--- config.mk ---
export PLATFORM = ihp-sg13g2
export DESIGN_NAME = ahb_seg_scan_ctrl
export DESIGN_NICKNAME = d
export VERILOG_FILES = /design/src/rtl/seg_scan_pkg.sv /design/src/rtl/seg_scan_timer.sv /design/src/rtl/ahb_seg_scan_ctrl.sv
export SDC_FILE = /design/constraint.sdc
export NUM_CORES = 1
export LEC_CHECK = 0
export BUFFER_PORTS_ARGS = -buffer_cell sg13g2_buf_2
export CAP_MARGIN = 0
export CORE_AREA = 22 22 156 159
export DETAILED_ROUTE_END_ITERATION = 10
export DIE_AREA = 0 0 178 181
export HOLD_SLACK_MARGIN = 0.03
export PLACE_DENSITY = 0.87
export SYNTH_ARGS = -nofsm -noshare
export SYNTH_HDL_FRONTEND = slang
export SYNTH_HIERARCHICAL = 1
export SYNTH_SLANG_ARGS = --single-unit
--- constraint.sdc ---
create_clock -name HCLK -period 2.67 [get_ports HCLK]
set_input_delay 0.267 -clock HCLK [delete_from_list [all_inputs] [get_ports HCLK]]
set_output_delay 0.267 -clock HCLK [all_outputs]
set_load 0.005 [all_outputs]
--- src/rtl/seg_scan_pkg.sv ---
// Shared constants for the AHB-Lite multiplexed 7-segment scan controller:
// register offsets, CTRL field positions, AHB encodings and the hex segment table.
package seg_scan_pkg;

  // Word index within the 32-byte register window (HADDR[4:2])
  typedef enum logic [2:0] {
    REG_DATA   = 3'd0,
    REG_DPMASK = 3'd1,
    REG_BLANK  = 3'd2,
    REG_CTRL   = 3'd3,
    REG_STATUS = 3'd4
  } reg_sel_e;

  localparam int CTRL_EN_BIT   = 0;
  localparam int CTRL_DUTY_LSB = 8;
  localparam int CTRL_DIV_LSB  = 16;
  localparam int STATUS_EN_BIT = 8;

  typedef enum logic [1:0] {
    HTRANS_IDLE   = 2'b00,
    HTRANS_BUSY   = 2'b01,
    HTRANS_NONSEQ = 2'b10,
    HTRANS_SEQ    = 2'b11
  } htrans_e;

  typedef enum logic [2:0] {
    HSIZE_BYTE = 3'b000,
    HSIZE_HALF = 3'b001,
    HSIZE_WORD = 3'b010
  } hsize_e;

  // Active-high {g,f,e,d,c,b,a}; entry 0 is the rightmost element
  localparam logic [15:0][6:0] SEG_LUT = {
    7'h71, 7'h79, 7'h5E, 7'h39, 7'h7C, 7'h77, 7'h6F, 7'h7F,
    7'h07, 7'h7D, 7'h6D, 7'h66, 7'h4F, 7'h5B, 7'h06, 7'h3F
  };

endpackage

--- src/rtl/seg_scan_timer.sv ---
// Scan timebase: clock-enable tick counter, digit index and, with SEG_DIM_EN
// defined, a 16-step PWM phase that stretches each digit slot to 16 ticks.
module seg_scan_timer
  import seg_scan_pkg::*;
#(
  parameter int NUM_DIGITS = 8
) (
  input  logic        HCLK,
  input  logic        HRESET,
  input  logic        en,
  input  logic        clr,
  input  logic [15:0] div,
`ifdef SEG_DIM_EN
  input  logic [3:0]  duty,
`endif
  output logic [2:0]  idx,
  output logic        active
);

  localparam logic [2:0] LAST_IDX = 3'(NUM_DIGITS - 1);

  logic [15:0] cnt;
  logic        tick;
  logic        slot_end;

  assign tick = en && (cnt == div);

  always_ff @(posedge HCLK or posedge HRESET) begin
    if (HRESET) begin
      cnt <= '0;
    end else if (clr || tick) begin
      cnt <= '0;
    end else if (en) begin
      cnt <= cnt + 16'd1;
    end
  end

`ifdef SEG_DIM_EN
  logic [3:0] phase;

  always_ff @(posedge HCLK or posedge HRESET) begin
    if (HRESET) begin
      phase <= '0;
    end else if (tick) begin
      phase <= phase + 4'd1;
    end
  end

  assign slot_end = tick && (phase == 4'hF);
  assign active   = (phase <= duty);
`else
  assign slot_end = tick;
  assign active   = 1'b1;
`endif

  always_ff @(posedge HCLK or posedge HRESET) begin
    if (HRESET) begin
      idx <= '0;
    end else if (slot_end) begin
      idx <= (idx == LAST_IDX) ? 3'd0 : idx + 3'd1;
    end
  end

endmodule

--- src/rtl/ahb_seg_scan_ctrl.sv ---
// AHB-Lite slave driving a multiplexed 7-segment display of up to 8 hex digits.
// Define SEG_DIM_EN to add the CTRL.DUTY brightness control.
module ahb_seg_scan_ctrl
  import seg_scan_pkg::*;
#(
  parameter int          NUM_DIGITS     = 8,
  parameter logic [15:0] DIV_RESET      = 16'h0070,
  parameter bit          SEG_ACTIVE_LOW = 1'b0,
  parameter bit          AN_ACTIVE_LOW  = 1'b0
) (
  input  logic                  HCLK,
  input  logic                  HRESET,
  input  logic                  HSEL,
  input  logic                  HREADY,
  input  logic [31:0]           HADDR,
  input  logic [1:0]            HTRANS,
  input  logic                  HWRITE,
  input  logic [2:0]            HSIZE,
  input  logic [31:0]           HWDATA,
  output logic                  HREADYOUT,
  output logic                  HRESP,
  output logic [31:0]           HRDATA,
  output logic [6:0]            seg,
  output logic                  dp,
  output logic [NUM_DIGITS-1:0] an
);

  localparam logic [7:0]            DIGIT_MASK = 8'((9'd1 << NUM_DIGITS) - 9'd1);
  localparam logic [NUM_DIGITS-1:0] AN_DIGIT0  = NUM_DIGITS'(1);

  function automatic logic [3:0] byte_lanes(input logic [2:0] size, input logic [1:0] lane);
    case (size)
      HSIZE_BYTE: byte_lanes = 4'b0001 << lane;
      HSIZE_HALF: byte_lanes = lane[1] ? 4'b1100 : 4'b0011;
      default:    byte_lanes = 4'b1111;
    endcase
  endfunction

  function automatic logic [31:0] merge_lanes(input logic [31:0] old, input logic [31:0] wdata,
                                              input logic [3:0] be);
    for (int b = 0; b < 4; b++) begin
      merge_lanes[8*b +: 8] = be[b] ? wdata[8*b +: 8] : old[8*b +: 8];
    end
  endfunction

  function automatic logic [6:0] hex_seg(input logic [3:0] nib);
    hex_seg = SEG_LUT[nib];
  endfunction

  logic accept;
  logic vld_p0;
  logic write_p0;
  logic [2:0] reg_p0;
  logic [1:0] lane_p0;
  logic [2:0] size_p0;
  logic unused_haddr;

  assign accept       = HSEL && HREADY && ((HTRANS == HTRANS_NONSEQ) || (HTRANS == HTRANS_SEQ));
  assign unused_haddr = ^HADDR[31:5];
  assign HREADYOUT    = 1'b1;
  assign HRESP        = 1'b0;

  // Address phase -> data phase
  always_ff @(posedge HCLK or posedge HRESET) begin
    if (HRESET) begin
      vld_p0 <= 1'b0;
    end else begin
      vld_p0 <= accept;
    end
  end

  always_ff @(posedge HCLK) begin
    if (accept) begin
      write_p0 <= HWRITE;
      reg_p0   <= HADDR[4:2];
      lane_p0  <= HADDR[1:0];
      size_p0  <= HSIZE;
    end
  end

  logic        wr_en;
  logic [3:0]  be;
  logic [31:0] data_q;
  logic [7:0]  dpmask_q;
  logic [7:0]  blank_q;
  logic        en_q;
  logic [15:0] div_q;
`ifdef SEG_DIM_EN
  logic [3:0]  duty_q;
`endif

  assign wr_en = vld_p0 && write_p0;
  assign be    = byte_lanes(size_p0, lane_p0);

  always_ff @(posedge HCLK or posedge HRESET) begin
    if (HRESET) begin
      data_q   <= '0;
      dpmask_q <= '0;
      blank_q  <= '0;
      en_q     <= 1'b1;
      div_q    <= DIV_RESET;
`ifdef SEG_DIM_EN
      duty_q   <= 4'hF;
`endif
    end else if (wr_en) begin
      case (reg_p0)
        REG_DATA:   data_q <= merge_lanes(data_q, HWDATA, be);
        REG_DPMASK: if (be[0]) dpmask_q <= HWDATA[7:0] & DIGIT_MASK;
        REG_BLANK:  if (be[0]) blank_q <= HWDATA[7:0] & DIGIT_MASK;
        REG_CTRL: begin
          if (be[0]) en_q <= HWDATA[CTRL_EN_BIT];
`ifdef SEG_DIM_EN
          if (be[1]) duty_q <= HWDATA[CTRL_DUTY_LSB +: 4];
`endif
          if (be[2]) div_q[7:0]  <= HWDATA[CTRL_DIV_LSB +: 8];
          if (be[3]) div_q[15:8] <= HWDATA[CTRL_DIV_LSB + 8 +: 8];
        end
        default: ;
      endcase
    end
  end

  logic [2:0] idx;
  logic       active;

  seg_scan_timer #(
    .NUM_DIGITS(NUM_DIGITS)
  ) u_timer (
    .HCLK   (HCLK),
    .HRESET (HRESET),
    .en     (en_q),
    .clr    (wr_en && (reg_p0 == REG_CTRL)),
    .div    (div_q),
`ifdef SEG_DIM_EN
    .duty   (duty_q),
`endif
    .idx    (idx),
    .active (active)
  );

  logic [31:0] rd_word;

  always_comb begin
    rd_word = '0;
    case (reg_p0)
      REG_DATA:   rd_word = data_q;
      REG_DPMASK: rd_word[7:0] = dpmask_q;
      REG_BLANK:  rd_word[7:0] = blank_q;
      REG_CTRL: begin
        rd_word[CTRL_EN_BIT]        = en_q;
        rd_word[CTRL_DIV_LSB +: 16] = div_q;
`ifdef SEG_DIM_EN
        rd_word[CTRL_DUTY_LSB +: 4] = duty_q;
`endif
      end
      REG_STATUS: begin
        rd_word[2:0]          = idx;
        rd_word[STATUS_EN_BIT] = en_q;
      end
      default: ;
    endcase
    HRDATA = (vld_p0 && !write_p0) ? rd_word : '0;
  end

  logic [6:0]            seg_nxt;
  logic                  dp_nxt;
  logic [NUM_DIGITS-1:0] an_nxt;
  logic [6:0]            seg_p1;
  logic                  dp_p1;
  logic [NUM_DIGITS-1:0] an_p1;

  always_comb begin
    seg_nxt = blank_q[idx] ? 7'h00 : hex_seg(data_q[{idx, 2'b00} +: 4]);
    dp_nxt  = dpmask_q[idx] && !blank_q[idx];
    an_nxt  = (en_q && active) ? (AN_DIGIT0 << idx) : '0;
    if (!en_q) begin
      seg_nxt = 7'h00;
      dp_nxt  = 1'b0;
    end
  end

  // Registered pins, polarity applied last
  always_ff @(posedge HCLK or posedge HRESET) begin
    if (HRESET) begin
      seg_p1 <= SEG_LUT[0] ^ {7{SEG_ACTIVE_LOW}};
      dp_p1  <= SEG_ACTIVE_LOW;
      an_p1  <= AN_DIGIT0 ^ {NUM_DIGITS{AN_ACTIVE_LOW}};
    end else begin
      seg_p1 <= seg_nxt ^ {7{SEG_ACTIVE_LOW}};
      dp_p1  <= dp_nxt ^ SEG_ACTIVE_LOW;
      an_p1  <= an_nxt ^ {NUM_DIGITS{AN_ACTIVE_LOW}};
    end
  end

  assign seg = seg_p1;
  assign dp  = dp_p1;
  assign an  = an_p1;

endmodule

==> results of run 1 <==
[layer usage]
metal,share of wire (%),GRT usage [%],vias to the layer above,routed length [um]
Metal3,42,12.58,203,8425
Metal5,0.035,0,-,7
Metal2,53,22.68,2029,10800
Metal4,5.1,0.1388,2,1039
Metal1,-,-,2177,-
[sequential cells by signal (all words and copies together), names as in the netlist]
register and flops:
data_q 32, blank_q 8, dp 1, lane_p0 2
reg_p0 3, en_q 1, vld_p0 1, an 8
div_q 16, dpmask_q 8, u_timer/cnt 16, seg 7
write_p0 1, u_timer/idx 3, size_p0 3
[kinds of logic (layout without fill, tap and decap cells)]
group | Yosys count | count (layout) | synth area share [%]
and+or+nand+nor | 166 | 166 | 14.49
DFF | 110 | 110 | 50.93
muxes | 93 | 93 | 17.46
AOI/OAI and AO/OA | 64 | 64 | 6.113
buffers and inverters | 63 | 176 | 6.276
xor gates and xnor gates | 33 | 33 | 4.527
other | 3 | 12 | 0.2058
[final cells by class]
class	count	share of cell area (%)
Inverter	26	1.307
Sequential cell	110	46.23
Clock inverter	2	0.09339
Clock buffer	17	3.362
Tie cell	12	0.7471
Timing Repair Buffer	131	9.603
Multi-Input combinational cell	356	38.66
[placed cells by master, fill, tap and decap left out, drive strengths merged]
| cell type | Yosys | final |
|---|---|---|
| a21o | 2 | 2 |
| a21oi | 12 | 12 |
| a221oi | 1 | 1 |
| a22oi | 26 | 26 |
| and2 | 11 | 11 |
| buf | 37 | 148 |
| dfrbpq | 110 | 110 |
| inv | 26 | 28 |
| mux2 | 85 | 85 |
| mux4 | 8 | 8 |
| nand2 | 21 | 21 |
| nand2b | 9 | 9 |
| nand3 | 24 | 24 |
| nand4 | 8 | 8 |
| nor2 | 52 | 52 |
| nor2b | 11 | 11 |
| nor3 | 17 | 17 |
| nor4 | 7 | 7 |
| o21ai | 23 | 23 |
| or2 | 3 | 3 |
| or3 | 2 | 2 |
| or4 | 1 | 1 |
| tiehi | 2 | 11 |
| tielo | 1 | 1 |
| xnor2 | 22 | 22 |
| xor2 | 11 | 11 |
[final timing paths]
check | start | end | cells past startpoint
min in group asynchronous | HRESET | seg[6]$_DFF_PP0_ | 2
setup reg to reg | u_timer/idx[0]$_DFFE_PP0P_ | seg[6]$_DFF_PP0_ | 8
setup / recovery | reg_p0[0]$_DFFE_PP_ | HRDATA[1] | 7
hold reg to reg | u_timer/idx[2]$_DFFE_PP0P_ | u_timer/idx[2]$_DFFE_PP0P_ | 1
max in group asynchronous | HRESET | data_q[22]$_DFFE_PP0P_ | 5
hold / removal | HWDATA[0] | en_q$_DFFE_PP1P_ | 2
[power breakdown]
group | switching, mW | internal [mW] | total (mW)
Clock | 0.373 | 0.455 | 0.829
Combinational | 0.353 | 0.388 | 0.742
Sequential | 0.207 | 2.67 | 2.87
Total | 0.934 | 3.51 | 4.44
[stage by stage]
stage	hold WS (ns)	setup WS (ns)	cell area, um^2
2_1_floorplan	0.2630	0.7738	10650
3_3_place_gp	0.2867	1.012	11250
3_5_place_dp	0.2924	0.9440	11250
4_1_cts	0.08956	0.7829	11660
5_1_grt	0.08171	0.6541	11660
6_report	0.1073	0.7768	11660
[cells in the mapped netlist, types with 2 or more instances]
cell type	count	area share, %
a22oi_1	26	2.7
inv_1	22	1.1
and2_1	11	0.94
buf_2	12	1.0
buf_8	2	0.45
buf_16	4	1.7
nor3_2	5	0.77
or3_1	2	0.24
mux4_1	8	2.9
xnor2_1	22	3.0
buf_1	14	0.96
nor4_2	4	0.82
xor2_1	11	1.5
nand4_1	8	0.82
nor4_1	3	0.31
nand3_1	24	2.1
nor2b_1	11	0.94
or2_1	3	0.26
tiehi	2	0.14
buf_4	5	0.69
nor2_1	41	2.8
dfrbpq_1	110	51
nor3_1	12	1.0
nand2b_1	9	0.77
o21ai_1	23	2.0
mux2_1	85	15
a21oi_1	11	0.94
nand2_1	21	1.4
nor2_2	11	1.1
inv_2	3	0.21
[critical path, stage by stage, from the launching register on]
cell and delay [ns]:
dfrbpq_1 0.27, buf_1 0.19, buf_1 0.25, mux2_1 0.17, a22oi_1 0.07, o21ai_1 0.11
nor2b_1 0.13, buf_2 0.10
==> flow_summary.toml, run 1 <==
[outcome]
violations = "fanout limit"
status = "complete, but fails checks"

[route]
drcViolationCount = 0
drt_pass1_iterations = 5
post_drt_wl_per_cell_um = 31.00
routed_wl_mm = 20.28
dr.first_iter.drc_count = 359
ant_nets = 0
vias = 4411
viasPerCell = 6.745

[sta]
finalCriticalPeriod_ns = 1.893
hold_violations = 0
clock_skew_ns = 0.003724
maxSlewViolCount = 0
slew_headroom_pct = 76.82
drv_fanout = 1
fin_tns_setup_ns = 0
finalCritPeriodShare_pct = 70.91
rsz0062_at_grt = "false"
finalSetupViolCount = 0
max_freq_mhz = 528.2
worst_pin_slew_ns = 0.5812

[clock_tree]
cts_buffer_depth = 2
cts_sinks = 110
cts_buffers = 17
clk_pin_slew_ns = 0.04
cts_tree = "built"
ctsResizeCount = 0
postCtsSetupRepairBufs = 0
h-tree-depth = 4
clock_latency_ns = 0.34
cts_hold_buf = 0
cts_root_buf = "buf_4"

[synth]
avgSynthCellArea_um2 = 19.89
yosysWarnings = 4
yosysSeqAreaShare_pct = 50.93
synthCells = 532
yosys_register_bits = 110
netlist-cell-type-count = 37
ys.flop_type = "dfrbpq_1"
synth_area_mm2 = 0.01058

[floorplanning]
chipHeight_um = 181
core_area_mm2 = 0.01822
pin_count = 124
dieArea_mm2 = 0.03222
nWellTaps = 0
std_cell_rows = 36
die_w_um = 178
initial_utilization_pct = 58.06

[power_and_ir_drop]
p_per_area_mw_per_mm2 = 381.3
ir_drop_v = 0.002587
power_mw = 4.444
leakage_nw = 484.1

[grt]
track_usage_pct = 8.574
grt_pass1_vias = 4427
grt_start_max_net_pins = 17
antenna_found_initial = 0
grt_pass1_wl_mm = 31.20
grt-ovfl-total = 0

[critical_path]
path_class = "flop to primary output"
worst_setup_path_start_kind = "flop"
cp.arrival_ns = 1.63
required_ns = 2.40
path_max_fanout = 8
crit_path_end_kind = "primary output"
r2r_slack_ns = 0.91

[placement]
routabilityCongestion = 0.5147
dp.final_hpwl_mm = 16.38
dp.cells = 635
numPortBuffers = 93

[layout]
syn2layout_area_growth_pct = 10.17
drive_above_1_share_pct = 20.80
n_antenna_cell = 0
multi_input_area_mm2 = 0.004507
n_fill_cell = 878
final_cells = 654
seqCellArea_mm2 = 0.005389
postLayoutCoreUtil_pct = 63.97
nets = 728

[run]
cap_viol_max_count = 0

[hold_path]
hold_class = "input pin to flop"
(Power assumes the default switching activity.)
==> run 2: changes to the inputs <==
--- a/config.mk
+++ b/config.mk
@@ -5,13 +5,14 @@
 export SDC_FILE = /design/constraint.sdc
 export NUM_CORES = 1
 export LEC_CHECK = 0
+export ABC_AREA = 1
 export BUFFER_PORTS_ARGS = -buffer_cell sg13g2_buf_2
 export CAP_MARGIN = 0
-export CORE_AREA = 22 22 156 159
+export CORE_AREA = 22 22 164 167
 export DETAILED_ROUTE_END_ITERATION = 10
-export DIE_AREA = 0 0 178 181
+export DIE_AREA = 0 0 186 189
 export HOLD_SLACK_MARGIN = 0.03
-export PLACE_DENSITY = 0.87
+export PLACE_DENSITY = 0.8
 export SYNTH_ARGS = -nofsm -noshare
 export SYNTH_HDL_FRONTEND = slang
 export SYNTH_HIERARCHICAL = 1
==> constraint.sdc (replaced) <==
create_clock -name HCLK -period 2 [get_ports HCLK]
set_input_delay 0.2 -clock HCLK [delete_from_list [all_inputs] [get_ports HCLK]]
set_output_delay 0.2 -clock HCLK [all_outputs]
set_load 0.005 [all_outputs]
==> run 2 against run 1 <==
Against the previous run:
- the run still ends with fanout limit unresolved
- hold slack got worse by 0.046 ns
- final area up 9.0%
- highest routed layer is now Metal4
- critical path depth is the same
- global-route usage hardly changed
- clock skew up 0.0010 ns
- clock power rose by 120%
- via count rose by 21%
- routed wire length up 10%
- final cell count grew 39%
- non-clock buffer count is 15 higher
- clock-buffer cell count stayed put
==> flow_summary.toml, run 2 <==
[outcome]
status = "complete, but fails checks"
violations = "fanout limit"

[layout]
stdcell_area_mm2 = 0.01271
drive_above_1_share_pct = 20.64
n_antenna_cell = 0
top_register = "data_q"
syn2layout_area_growth_pct = 15.42
layout_commonest_cell = "nand2_1"
top_regs = "data_q: 32 flops, div_q: 16 flops, u_timer/cnt: 16 flops"
nets = 980
final_cells = 906
largest_reg_flops = 32
layout_common_cells = "nand2_1 (155), dfrbpq_1 (110), buf_2 (95)"

[grt]
track_usage_pct = 8.577
grt_start_max_net_pins = 17
grt-ovfl-total = 0
antenna_found_initial = 0
grt_pass1_vias = 5280
grt_pass1_wl_mm = 34.52

[placement]
pre_cts_ws_ns = 0.4489
numPortBuffers = 93
dp.final_hpwl_mm = 18.07
place_area_mm2 = 0.01195
routabilityCongestion = 0.5514
dp.cells = 887

[sta]
hold_violations = 0
worst_pin_slew_ns = 0.2720
finalSetupViolCount = 0
finalCriticalPeriod_ns = 1.717
fin_tns_setup_ns = 0
maxSlewViolCount = 0
clock_skew_ns = 0.004747
slew_headroom_pct = 89.15
rsz0062_at_grt = "false"
timing.final.ws_setup_ns = 0.2835
finalCritPeriodShare_pct = 85.83
drv_fanout = 1
max_freq_mhz = 582.6

[critical_path]
worst_setup_path_start_kind = "flop"
path_cells = "inv_1 -> nor3_1 -> buf_1 -> buf_1 -> a22oi_1 -> nor2_1 -> buf_2"
path_max_fanout = 8
slowest_delay_ns = 0.26
crit_path_end_kind = "primary output"
path_class = "flop to primary output"
path_common_cell = "buf_1"
required_ns = 1.80
cp.arrival_ns = 1.52
crit_slowest_cell = "buf_1"

[route]
vias = 5317
viasPerCell = 5.869
ant_nets = 0
dr.first_iter.drc_count = 281
post_drt_wl_per_cell_um = 24.62
drt_pass1_iterations = 4
drcViolationCount = 0
routed_wl_mm = 22.30

[synth]
synth_area_mm2 = 0.01101
synthCells = 762
synth_area_leaders = "dfrbpq_1 (49%), nand2_1 (10%), o21ai_1 (6.2%)"
avgSynthCellArea_um2 = 14.45
yosysWarnings = 4
yosys-top-cells-count = "nand2_1 (155), dfrbpq_1 (110), inv_1 (76), nor2_1 (75), o21ai_1 (75)"
synth.most_common_cell = "nand2_1"
ys.flop_type = "dfrbpq_1"
yosysSeqAreaShare_pct = 48.93
synth_top_cell_area_share_pct = 48.93
netlist-cell-type-count = 35
synth_area_leader_cell = "dfrbpq_1"
yosys_register_bits = 110

[clock_tree]
cts_hold_buf = 0
postCtsSetupRepairBufs = 0
cts_buffer_depth = 2
cts_tree = "built"
clock_latency_ns = 0.30
cts_root_buf = "buf_8"
clk_pin_slew_ns = 0.03
h-tree-depth = 4
ctsResizeCount = 0
cts_buffers = 17
cts_sinks = 110

[hold_path]
hold_class = "input pin to flop"

[floorplanning]
pin_count = 124
dieArea_mm2 = 0.03515
initial_utilization_pct = 54.15
nWellTaps = 0
die_w_um = 186
std_cell_rows = 38
chipHeight_um = 189
core_area_mm2 = 0.02034

[power_and_ir_drop]
p_per_area_mw_per_mm2 = 531.5
ir_drop_v = 0.01012
leakage_nw = 557.9
power_mw = 6.756

[run]
cap_viol_max_count = 0
==> run 2: final timing paths <==
kind | depth (start not counted) | startpoint | slack, ns | end
setup reg to reg | 12 | u_timer/idx[1]$_DFFE_PP0P_ | 0.42 | seg[1]$_DFF_PP1_
setup / recovery | 7 | reg_p0[0]$_DFFE_PP_ | 0.28 | HRDATA[19]
hold / removal | 2 | HWDATA[20] | 0.06 | div_q[4]$_DFFE_PP1P_
max in group asynchronous | 4 | HRESET | 1.18 | div_q[9]$_DFFE_PP0P_
hold reg to reg | 2 | div_q[4]$_DFFE_PP1P_ | 0.29 | div_q[4]$_DFFE_PP1P_
min in group asynchronous | 2 | HRESET | 0.23 | u_timer/cnt[12]$_DFFE_PP0P_
==> run 2: cell type report <==
| cell class | count | area, um^2 |
|---|---|---|
| Timing Repair Buffer | 146 | 1239 |
| Clock buffer | 17 | 749.3 |
| Clock inverter | 2 | 10.89 |
| Tie cell | 12 | 87.09 |
| Sequential cell | 110 | 5389 |
| Inverter | 95 | 558.8 |
| Fill cell | 1061 | 7628 |
| Multi-Input combinational cell | 524 | 4678 |
==> run 2: kinds of logic after synthesis <==
| logic type | count (synthesis) | share of synthesized area [%] |
|---|---|---|
| simple gates | 357 | 26.82 |
| buf+inv | 125 | 8.403 |
| compound gates | 149 | 13.07 |
| mux | 6 | 0.9886 |
| other cells | 3 | 0.1977 |
| flops | 110 | 48.93 |
| xor+xnor | 12 | 1.582 |
==> run 2: critical path: cells and delay by family, from the launching register on <==
family	cells	cell delay, ns
AOI/OAI and AO/OA	1	0.10
buffers and inverters	4	0.67
DFF	1	0.20
and+or+nand+nor	2	0.24
==> run 2: metrics by stage <==
stage / hold slack (ns) / utilization [%]
3_3_place_gp: 0.2802 / 58.76
5_1_grt: 0.04323 / 62.50
4_1_cts: 0.04381 / 62.50
3_5_place_dp: 0.2835 / 58.76
6_report: 0.06153 / 62.50
2_1_floorplan: 0.2679 / -
==> run 2: power by group <==
part | total [mW] | internal [mW] | switching [mW]
sequential | 3.85 | 3.54 | 0.311
clock | 1.80 | 1.20 | 0.603
combinational | 1.10 | 0.465 | 0.639
==> run 2: per-layer routing <==
layer	up-vias	track usage, %	wire, um
Metal5	-	0	0
Metal4	0	0.2159	937
Metal2	2366	20.44	10990
Metal3	132	14.28	10370
Metal1	2819	-	-
==> run 3: changes to the inputs <==
--- a/config.mk
+++ b/config.mk
@@ -11,9 +11,12 @@
 export CORE_AREA = 22 22 164 167
 export DETAILED_ROUTE_END_ITERATION = 10
 export DIE_AREA = 0 0 186 189
+export GPL_ROUTABILITY_DRIVEN = 0
 export HOLD_SLACK_MARGIN = 0.03
+export MAX_ROUTING_LAYER = Metal4
 export PLACE_DENSITY = 0.8
 export SYNTH_ARGS = -nofsm -noshare
 export SYNTH_HDL_FRONTEND = slang
 export SYNTH_HIERARCHICAL = 1
 export SYNTH_SLANG_ARGS = --single-unit
+export TNS_END_PERCENT = 50
==> run 3 against run 2 <==
Against the previous run:
- the run still ends with fanout limit unresolved
- clock skew about the same
- fmax increased by 1.1%
- highest routed layer unchanged
- routed wire length about the same
- clock-buffer cell count unchanged
- critical path type unchanged
- total power about the same
- sequential share of layout area unchanged
==> flow_summary.toml, run 3 (synthesis results as in run 2) <==
[outcome]
status = "complete, but fails checks"
violations = "fanout limit"

[sta]
finalCritPeriodShare_pct = 84.93
slew_headroom_pct = 88.93
drv_fanout = 1
fin_tns_setup_ns = 0
rsz0062_at_grt = "false"
worst_pin_slew_ns = 0.2777
finalCriticalPeriod_ns = 1.699
clock_skew_ns = 0.005103
finalSetupViolCount = 0
maxSlewViolCount = 0
max_freq_mhz = 588.8
hold_violations = 0

[clock_tree]
ctsResizeCount = 0
cts_buffer_depth = 2
clk_pin_slew_ns = 0.03
cts_tree = "built"
cts_hold_buf = 0
cts_root_buf = "buf_8"
cts_buffers = 17
clock_latency_ns = 0.30
postCtsSetupRepairBufs = 0
cts_sinks = 110
h-tree-depth = 4

[floorplanning]
dieArea_mm2 = 0.03515
die_w_um = 186
core_area_mm2 = 0.02034
std_cell_rows = 38
pin_count = 124
chipHeight_um = 189
initial_utilization_pct = 54.15
nWellTaps = 0

[placement]
place_area_mm2 = 0.01195
dp.final_hpwl_mm = 18.07
numPortBuffers = 93

[critical_path]
r2r_slack_ns = 0.41
critical_path_buf_inv_count = 4
r2r_end = "seg[1]$_DFF_PP1_"
required_ns = 1.80
crit_slowest_cell = "buf_1"
path_common_cell = "buf_1"
path_class = "flop to primary output"
path_max_fanout = 8
cp.arrival_ns = 1.50
crit_family = "buffers and inverters"
reg2reg_depth = 12
path_depth = 7
path_cells = "inv_1 -> nor3_1 -> buf_1 -> buf_1 -> a22oi_1 -> nor2_1 -> buf_2"
crit_path_end_kind = "primary output"
reg2reg_from = "u_timer/idx[1]$_DFFE_PP0P_"
slowest_delay_ns = 0.25
worst_setup_path_start_kind = "flop"

[layout]
n_antenna_cell = 0
stdcell_area_mm2 = 0.01271
layout_commonest_cell = "nand2_1"
drive_above_1_share_pct = 20.64
top_regs = "data_q: 32 flops, div_q: 16 flops, u_timer/cnt: 16 flops"
nets = 980
syn2layout_area_growth_pct = 15.42
largest_reg_flops = 32
layout_common_cells = "nand2_1 (155), dfrbpq_1 (110), buf_2 (95)"
top_register = "data_q"
n_fill_cell = 1061

[grt]
grt_pass1_wl_mm = 34.69
grt_start_max_net_pins = 17
track_usage_pct = 11.87
antenna_found_initial = 0
grt_pass1_vias = 5303
grt-ovfl-total = 0

[route]
dr.first_iter.drc_count = 271
routed_wl_mm = 22.32
ant_nets = 0
post_drt_wl_per_cell_um = 24.64
vias = 5356
drcViolationCount = 0
drt_pass1_iterations = 5
viasPerCell = 5.912

[hold_path]
min-delay-start = "HWDATA[20]"
hold_class = "input pin to flop"
hold_path_depth = 2
hold_end = "div_q[4]$_DFFE_PP1P_"

[run]
cap_viol_max_count = 0

[power_and_ir_drop]
power_mw = 6.757
p_per_area_mw_per_mm2 = 531.6
ir_drop_v = 0.01010
leakage_nw = 557.9
==> run 3: per-stage QoR <==
| step | setup slack, ns | instances | util [%] | hold slack (ns) |
|---|---|---|---|---|
| after floorplan | 0.1708 | 771 | - | 0.2679 |
| after global placement | 0.4935 | 887 | 58.76 | 0.2802 |
| after detailed placement | 0.4489 | 887 | 58.76 | 0.2835 |
| after CTS | 0.2820 | 906 | 62.50 | 0.04381 |
| after global routing | 0.1295 | 906 | 62.50 | 0.04323 |
| final | 0.3015 | 906 | 62.50 | 0.05928 |
==> run 3: final cells by class <==
type,instances,area [um^2],area share (%)
multi-input cells,524,4678,36.80
inverters,95,558.8,4.396
clock buffers,17,749.3,5.895
clock inverters,2,10.89,0.08564
repair buffers,146,1239,9.749
flip-flops and latches,110,5389,42.39
tie cells,12,87.09,0.6851
==> run 3: worst max path at each step <==
stage               slack [ns]                        from          endpoint
finish                    0.30         reg_p0[0]$_DFFE_PP_        HRDATA[19]
global route              0.13         reg_p0[0]$_DFFE_PP_        HRDATA[18]
CTS                       0.28         reg_p0[1]$_DFFE_PP_        HRDATA[18]
detailed placement        0.45  u_timer/idx[1]$_DFFE_PP0P_  seg[1]$_DFF_PP1_
global placement          0.49  u_timer/idx[1]$_DFFE_PP0P_  seg[1]$_DFF_PP1_
floorplan                 0.17                      HRESET   an[0]$_DFF_PP1_
==> run 3: power by group <==
part           internal (mW)  switching [mW]
combinational          0.465           0.639
clock                   1.20           0.606
sequential              3.54           0.310
==> run 3: metal layers <==
layer | routed length, um | part of all wire, % | up-vias | track usage (%)
Metal3 | 10340 | 46 | 151 | 14.25
Metal2 | 11070 | 50 | 2387 | 20.50
Metal5 | 0 | 0 | - | -
Metal1 | - | - | 2818 | -
Metal4 | 914 | 4.1 | 0 | 0.2159
